### src/rtl/ahbl_ibus_dbus_arbiter.sv
// Purpose: shares one AHB-Lite master between instruction and data req/gnt/rvalid channels, pipelined.
// Latency: gnt in the address-phase cycle HREADY=1; rvalid in the data-phase cycle HREADY=1 (zero-wait: 1 cycle after gnt).
// Backpressure: HREADY=0 locks the owner and address; the pending data phase holds until HREADY=1.
module ahbl_ibus_dbus_arbiter #(
    parameter int STARVE_LIMIT = 4,
    parameter int CNT_W        = 3
) (
    input  logic        HCLK,
    input  logic        HRESETn,
    input  logic        instr_req_i,
    input  logic [31:0] instr_addr_i,
    output logic        instr_gnt_o,
    output logic        instr_rvalid_o,
    output logic [31:0] instr_rdata_o,
    output logic        instr_err_o,
    input  logic        data_req_i,
    input  logic        data_we_i,
    input  logic [3:0]  data_be_i,
    input  logic [31:0] data_addr_i,
    input  logic [31:0] data_wdata_i,
    output logic        data_gnt_o,
    output logic        data_rvalid_o,
    output logic [31:0] data_rdata_o,
    output logic        data_err_o,
    output logic [31:0] HADDR,
    output logic [1:0]  HTRANS,
    output logic [2:0]  HSIZE,
    output logic        HWRITE,
    output logic [3:0]  HPROT,
    output logic [31:0] HWDATA,
    input  logic [31:0] HRDATA,
    input  logic        HREADY,
    input  logic        HRESP,
    output logic        busy_o
);

    typedef enum logic {
        OWN_INSTR = 1'b0,
        OWN_DATA  = 1'b1
    } owner_t;

    localparam logic [CNT_W-1:0] LIMIT_C = CNT_W'(STARVE_LIMIT);
    localparam logic [1:0] TRANS_IDLE   = 2'b00;
    localparam logic [1:0] TRANS_NONSEQ = 2'b10;

    logic             ap_lock;
    owner_t           ap_owner;
    logic             dp_valid;
    owner_t           dp_owner;
    logic             dp_we;
    logic [31:0]      dp_wdata;
    logic [CNT_W-1:0] starve_cnt;

    logic             sel_vld;
    owner_t           sel;
    logic             accept;
    logic             dp_done;
    logic [2:0]       be_size;
    logic [1:0]       be_off;
    logic             unused_addr_lsb;

    // The core presents a word address; the byte lane comes from the enables.
    assign unused_addr_lsb = ^data_addr_i[1:0];

    // Owner select: a stalled address phase keeps its owner, otherwise data wins unless instr is starved.
    always_comb begin
        sel_vld = 1'b0;
        sel     = OWN_DATA;
        if (ap_lock) begin
            sel_vld = 1'b1;
            sel     = ap_owner;
        end else if (instr_req_i && (!data_req_i || starve_cnt == LIMIT_C)) begin
            sel_vld = 1'b1;
            sel     = OWN_INSTR;
        end else if (data_req_i) begin
            sel_vld = 1'b1;
            sel     = OWN_DATA;
        end
        if (!HRESETn) begin
            sel_vld = 1'b0;
        end
    end

    // Byte enables to transfer size and low address bits; irregular patterns fall back to a word.
    always_comb begin
        be_size = 3'b010;
        be_off  = 2'b00;
        case (data_be_i)
            4'b0001: begin be_size = 3'b000; be_off = 2'b00; end
            4'b0010: begin be_size = 3'b000; be_off = 2'b01; end
            4'b0100: begin be_size = 3'b000; be_off = 2'b10; end
            4'b1000: begin be_size = 3'b000; be_off = 2'b11; end
            4'b0011: begin be_size = 3'b001; be_off = 2'b00; end
            4'b1100: begin be_size = 3'b001; be_off = 2'b10; end
            default: begin be_size = 3'b010; be_off = 2'b00; end
        endcase
    end

    // Address-phase drive, straight from the selected channel.
    always_comb begin
        HTRANS = sel_vld ? TRANS_NONSEQ : TRANS_IDLE;
        HADDR  = instr_addr_i;
        HSIZE  = 3'b010;
        HWRITE = 1'b0;
        HPROT  = 4'b0010;
        if (sel == OWN_DATA) begin
            HADDR  = {data_addr_i[31:2], be_off};
            HSIZE  = be_size;
            HWRITE = sel_vld & data_we_i;
            HPROT  = 4'b0011;
        end
    end

    assign accept  = sel_vld & HREADY;
    assign dp_done = HRESETn & dp_valid & HREADY;

    assign instr_gnt_o    = accept & (sel == OWN_INSTR);
    assign data_gnt_o     = accept & (sel == OWN_DATA);
    assign instr_rvalid_o = dp_done & (dp_owner == OWN_INSTR);
    assign data_rvalid_o  = dp_done & (dp_owner == OWN_DATA);
    assign instr_err_o    = instr_rvalid_o & HRESP;
    assign data_err_o     = data_rvalid_o & HRESP;
    assign instr_rdata_o  = HRDATA;
    // Stores return zero rather than whatever the slave leaves on HRDATA.
    assign data_rdata_o   = dp_we ? 32'h0 : HRDATA;
    assign HWDATA         = dp_wdata;
    assign busy_o         = dp_valid | (HTRANS == TRANS_NONSEQ);

    // Pipeline state: address-phase lock, data-phase tracker and instr starvation counter.
    always_ff @(posedge HCLK) begin
        if (!HRESETn) begin
            ap_lock    <= 1'b0;
            ap_owner   <= OWN_INSTR;
            dp_valid   <= 1'b0;
            dp_owner   <= OWN_INSTR;
            dp_we      <= 1'b0;
            dp_wdata   <= 32'h0;
            starve_cnt <= '0;
        end else begin
            if (HREADY) begin
                ap_lock <= 1'b0;
            end else if (sel_vld) begin
                ap_lock  <= 1'b1;
                ap_owner <= sel;
            end

            if (HREADY) begin
                dp_valid <= accept;
                if (accept) begin
                    dp_owner <= sel;
                    dp_we    <= HWRITE;
                    dp_wdata <= data_wdata_i;
                end
            end

            if (!instr_req_i || instr_gnt_o) begin
                starve_cnt <= '0;
            end else if (data_gnt_o && starve_cnt != LIMIT_C) begin
                starve_cnt <= starve_cnt + 1'b1;
            end
        end
    end

endmodule

### config.mk
export PLATFORM = ihp-sg13g2
export DESIGN_NAME = ahbl_ibus_dbus_arbiter
export DESIGN_NICKNAME = d
export VERILOG_FILES = /design/src/rtl/ahbl_ibus_dbus_arbiter.sv
export SDC_FILE = /design/constraint.sdc
export NUM_CORES = 1
export LEC_CHECK = 0
export BUFFER_PORTS_ARGS = -buffer_cell sg13g2_buf_2
export CAP_MARGIN = 20
export CORE_ASPECT_RATIO = 0.5
export CORE_UTILIZATION = 40
export CTS_CLUSTER_DIAMETER = 120
export DETAILED_ROUTE_END_ITERATION = 8
export PLACE_DENSITY = 0.83
export REMOVE_ABC_BUFFERS = 1
export SYNTH_ARGS = -nofsm -noshare
export SYNTH_HDL_FRONTEND = slang
export SYNTH_SLANG_ARGS = --single-unit
### constraint.sdc
create_clock -name HCLK -period 1.1 [get_ports HCLK]
set_input_delay 0.22 -clock HCLK [delete_from_list [all_inputs] [get_ports HCLK]]
set_output_delay 0.22 -clock HCLK [all_outputs]
set_load 0.05 [all_outputs]
==> impl_metrics.toml, run 1 <==
[detailed_routing]
drcViolationCount = 0
routed_via_density = 5.21
first_pass_iters = 4
drtIter0Drc = 255
ant_nets = 0
via_count = 3504
finalWirelength_um = 19800
wl_per_cell_um = 29.4

[pwr]
power.leakage_nw = 283
power.density_nw_per_um2 = 551
peakVddDrop_mv = 5.05

[clocking]
cts_hold_buffers = 0
clk_latency_ns = 0.17
cts_tree = "built"
cts_made_buffers = 9
cts_root_buf = "buf_8"
h-tree-depth = 3
clockBufferDepth = 2
clock_sinks = 40
clk_pin_slew_ns = 0.03

[setup_path]
path_buf_inv = 3
cp.required_ns = 0.88
crit_cells = 7
r2r_slack_ns = -0.06
worst_setup_path_start_kind = "flop"
cp_max_fo = 7
reg2regPathDepth = 9
cp_data_arrival_time_ns = 1.13
r2r-end = "HWDATA[10]"
startpoint = "ap_lock"
crit_type = "flop to primary output"
critical_path.max_stage_delay_ns = 0.19
end_kind = "primary output"
worstPathCellList = "nand2b_2, a21o_2, nand2_2, buf_8, buf_16, mux2_1, buf_8"
path_delay_family = "buffers and inverters"
crit_top_cell = "buf_8"
crit_slowest_cell = "dfrbpq_2"
timing.rr.start = "ap_lock"

[layout]
seq_area_um2 = 1960
fillCellCount = 486
antenna_cells = 0
drive_gt1_share_pct = 51.4
postLayoutCoreUtil_pct = 74.8
multi_input_area_um2 = 2100
final_common_cell = "buf_2"
syn2layout_area_growth_pct = 80.7
layout.nets = 814
layout_common_cells = "buf_2, buf_8, tiehi, nand3_1"
fin_cells = 673

[global_route]
antenna_found_initial = 0
grt_pass1_vias = 3285
grt_max_degree = 9
grt_first_pass_wirelength_um = 25500
grt_remaining_overflow = 0
gr-usage-all-layers_pct = 10.7

[timing]
finalHoldViolCount = 0
slew_viol_final = 0
tightest_slew_ns = 0.177
clock_skew_ns = 0.00176
setup_violations = 51
min_period_ns = 1.35
rsz0062_at_grt = "true"
fin_crit_sh_pct = 123
slew_headroom_pct = 92.9
worst_slack_ns = -0.250
fmax_ghz = 0.741
drv_fanout = 0

[placed_design]
dp.cells = 647
dp_hpwl_um = 14500
port_buffers = 276
gp_congestion = 0.538

[floorplan]
ios = 284
fp-row-count = 20
nWellTaps = 0
fp.dieArea_um2 = 21600
die_w_um = 191
die_h_um = 113
start_util_pct = 41.4
core_area_um2 = 11800

[worst_hold_path]
min-delay-start = "data_wdata_i[8]"
whs_endpoint = "HWDATA[8]"
min_path_type = "input port to flop"
min_delay_path_depth = 3

[run_status]
status = "complete, but fails checks"
failed_checks = "negative setup slack"

[synth]
synth.distinct_cells = 33
synth_cells = 327
ys.flop_type = "dfrbpq_1"
synth_area_um2 = 4860
syn_area_per_cell_um2 = 14.9
yosys_warnings = 1
yosysSeqAreaShare_pct = 40.3
ys_ff_latch = 40

[job]
drv_cap = 0
[cells by family (layout without fill, tap and decap cells)]
group,Yosys count,after routing,share of synthesized area [%]
AO/OA/AOI/OAI,47,47,9.03
XOR/XNOR,1,1,0.299
buffers and inverters,95,398,17.2
flip-flops,40,40,40.3
multiplexers,32,32,12.1
other,2,45,0.299
AND/OR/NAND/NOR,110,110,20.7
[power breakdown]
| part | switching, mW | internal (mW) |
|---|---|---|
| Clock | 0.352 | 0.599 |
| Sequential | 0.0341 | 2.08 |
| Combinational | 1.03 | 0.742 |
| Total | 1.42 | 3.42 |
[synthesized netlist by cell type, types with 5 or more instances]
cell / instances / share of area, %
buf_1: 46 / 6.9
buf_8: 5 / 2.4
dfrbpq_1: 40 / 40
inv_1: 35 / 3.9
mux2_1: 27 / 10
mux2_2: 5 / 2.1
nand2_1: 5 / 0.75
nand2b_1: 6 / 1.1
nand3_1: 40 / 7.5
nor2_1: 5 / 0.75
nor2b_1: 36 / 6.7
o21ai_1: 39 / 7.3
[area by class of cell]
cell class	instances	share of cell area, %
tie cells	45	3.72
repair buffers	353	45.4
multi-input cells	190	23.9
clock buffers	9	2.42
inverters	36	2.27
flip-flops and latches	40	22.3
[how the worst max path moves through the flow]
stage             endpoint
2_1_floorplan  instr_gnt_o
3_5_place_dp      HADDR[5]
5_1_grt          HADDR[15]
3_3_place_gp     HADDR[16]
4_1_cts           HADDR[5]
6_report         HADDR[16]
[routing by layer]
metal | track usage, % | wire [µm] | up-vias
Metal3 | 14.2 | 7350 | 130
Metal1 | - | - | 1722
Metal5 | 0 | 0 | -
Metal2 | 29.9 | 11400 | 1652
Metal4 | 0.712 | 1030 | 0
[timing repair]
action	4_1_cts	5_1_grt
resized for setup	66	71
gates cloned	0	0
setup buffers	12	15
pin swaps	4	31
endpoints found under the setup margin	39	86
[state kept, by name, indices dropped and copies added (netlist names)]
name and count:
HWDATA 32, ap_lock 1, ap_owner 1, dp_owner 1, dp_valid 1, dp_we 1
starve_cnt 3
[through the flow]
stage	area (µm²)	setup slack (ns)	total power, mW	hold WS [ns]	TNS [ns]
final	8790	-0.250	4.84	0.222	-8.27
after detailed placement	7540	-0.190	3.57	0.281	-7.02
after CTS	8260	-0.231	4.67	0.214	-7.75
after global routing	8790	-0.305	5.00	0.207	-11.77
after global placement	7540	-0.154	3.55	0.275	-5.32
after floorplan	4540	-1.10	2.90	0.282	-38.35
[worst min-delay path: stages]
cell and delay (ns):
buf_2 0.06, inv_1 0.03, o21ai_1 0.05
(Power assumes the default switching activity.)
==> inputs of run 2 (changes only) <==
--- a/config.mk
+++ b/config.mk
@@ -7,8 +7,9 @@
 export LEC_CHECK = 0
 export BUFFER_PORTS_ARGS = -buffer_cell sg13g2_buf_2
 export CAP_MARGIN = 20
-export CORE_ASPECT_RATIO = 0.5
+export CORE_ASPECT_RATIO = 0.8
 export CORE_UTILIZATION = 40
+export CTS_BUF_LIST = sg13g2_buf_16
 export CTS_CLUSTER_DIAMETER = 120
 export DETAILED_ROUTE_END_ITERATION = 8
 export PLACE_DENSITY = 0.83
==> run 2 against run 1 <==
Against the previous run: the flow still finishes with violations (negative setup slack); clock skew increased by 0.0015 ns; critical path type unchanged; sequential share of layout area decreased by 0.17 points; routed wire length decreased by 7.4%; hold slack improved by 0.012 ns; first-iteration DRC count decreased by 0.39%; total power increased by 13%; highest routed layer is now Metal5; sequential power about the same.
==> impl_metrics.toml, run 2 (synthesized netlist as in run 1, its figures left out) <==
[run_status]
status = "complete, but fails checks"
failed_checks = "negative setup slack"

[layout]
final_common_cell = "buf_2"
layout_common_cells = "buf_2, buf_1, tiehi, nand3_1"
syn2layout_area_growth_pct = 81.9
drive_gt1_share_pct = 50.0
postLayoutCoreUtil_pct = 76.2
antenna_cells = 0
fin_cells = 666
finalInstanceArea_um2 = 8850
largest_reg_flops = 32
layout.nets = 807

[clocking]
cts_root_buf = "buf_16"
clock_sinks = 40
h-tree-depth = 3
clockBufferDepth = 2
cts_made_buffers = 9
cts_hold_buffers = 0
clk_pin_slew_ns = 0.02
clk_latency_ns = 0.16
cts_tree = "built"

[global_route]
grt_pass1_vias = 3165
grt_remaining_overflow = 0
antenna_found_initial = 0
gr-usage-all-layers_pct = 10.1
grt_max_degree = 9
grt_first_pass_wirelength_um = 23700

[pwr]
power.leakage_nw = 268
peakVddDrop_mv = 10.1
power.density_nw_per_um2 = 620

[timing]
tightest_slew_ns = 0.192
clock_skew_ns = 0.00322
fmax_ghz = 0.744
rsz0062_at_grt = "true"
fin_tns_setup_ns = -8.75
fin_crit_sh_pct = 122
drv_fanout = 0
slew_headroom_pct = 92.3
min_period_ns = 1.34
setup_violations = 60
finalHoldViolCount = 0
slew_viol_final = 0
worst_slack_ns = -0.245

[setup_path]
crit_type = "flop to primary output"
cp_data_arrival_time_ns = 1.12
cp.required_ns = 0.88
worst_setup_path_start_kind = "flop"
end_kind = "primary output"
cp_max_fo = 7

[floorplan]
start_util_pct = 41.9
nWellTaps = 0
fp.dieArea_um2 = 21100
die_w_um = 158
die_h_um = 134
ios = 284
core_area_um2 = 11600
fp-row-count = 25

[detailed_routing]
routed_via_density = 4.91
ant_nets = 0
drtIter0Drc = 254
drcViolationCount = 0
wl_per_cell_um = 27.5
via_count = 3268
first_pass_iters = 4
finalWirelength_um = 18300

[placed_design]
pre_cts_ws_ns = -0.166
placed_cell_area_um2 = 7570
gp_congestion = 0.553
dp.cells = 648
port_buffers = 276
dp_hpwl_um = 15200

[worst_hold_path]
min_path_type = "input port to flop"

[job]
drv_cap = 0
-- run 2: changes by cell type in the layout (fill, tap and decap cells not counted), moves of 3 or more --
cell,change
buf_1,+3
buf_8,-21
buf_16,+11
buf_2,-9
buf_4,+9
-- run 2: critical path, stage by stage (launching register included) --
cell	delay [ns]
dfrbpq_2	0.19
buf_1	0.10
nor2_2	0.05
nor2b_2	0.08
nand2_2	0.07
buf_8	0.11
buf_8	0.09
mux2_1	0.14
buf_4	0.13
-- run 2: routing by layer --
metal / part of all wire [%] / GRT usage (%) / routed length, µm
Metal3: 42 / 15.2 / 7630
Metal4: 2.3 / 0 / 415
Metal5: 0.033 / 0 / 6
Metal2: 56 / 26.3 / 10300
-- run 2: where the power goes --
part	switching (mW)	total (mW)	internal, mW
clock	0.458	1.64	1.19
combinational	1.00	1.72	0.714
sequential	0.0332	2.12	2.08
-- run 2: final timing paths --
path | start | to | slack (ns) | depth (start not counted)
max | ap_lock | HADDR[9] | -0.24 | 8
min | data_wdata_i[18] | HWDATA[18] | 0.23 | 3
max reg2reg | ap_lock | HWDATA[9] | -0.06 | 9
min reg2reg | HWDATA[13] | HWDATA[13] | 0.29 | 2
-- run 2: final cells by class --
cell class | instances | area (µm²)
flip-flops and latches | 40 | 1960
clock buffers | 9 | 408
repair buffers | 346 | 3870
fillers | 507 | 2770
inverters | 36 | 200
multi-input cells | 190 | 2080
tie cells | 45 | 327
-- run 2: stage by stage --
stage	total power, mW	hold slack (ns)
final	5.48	0.234
after global routing	5.64	0.228
after CTS	5.37	0.220
after detailed placement	3.58	0.281
after global placement	3.55	0.276
after floorplan	2.90	0.282
-- run 2: repair_timing --
| action | in CTS | in global routing |
|---|---|---|
| setup buffers | 1 | 9 |
| gates resized for setup | 60 | 52 |
| pin swaps | 2 | 21 |
| endpoints found under the setup margin | 41 | 45 |
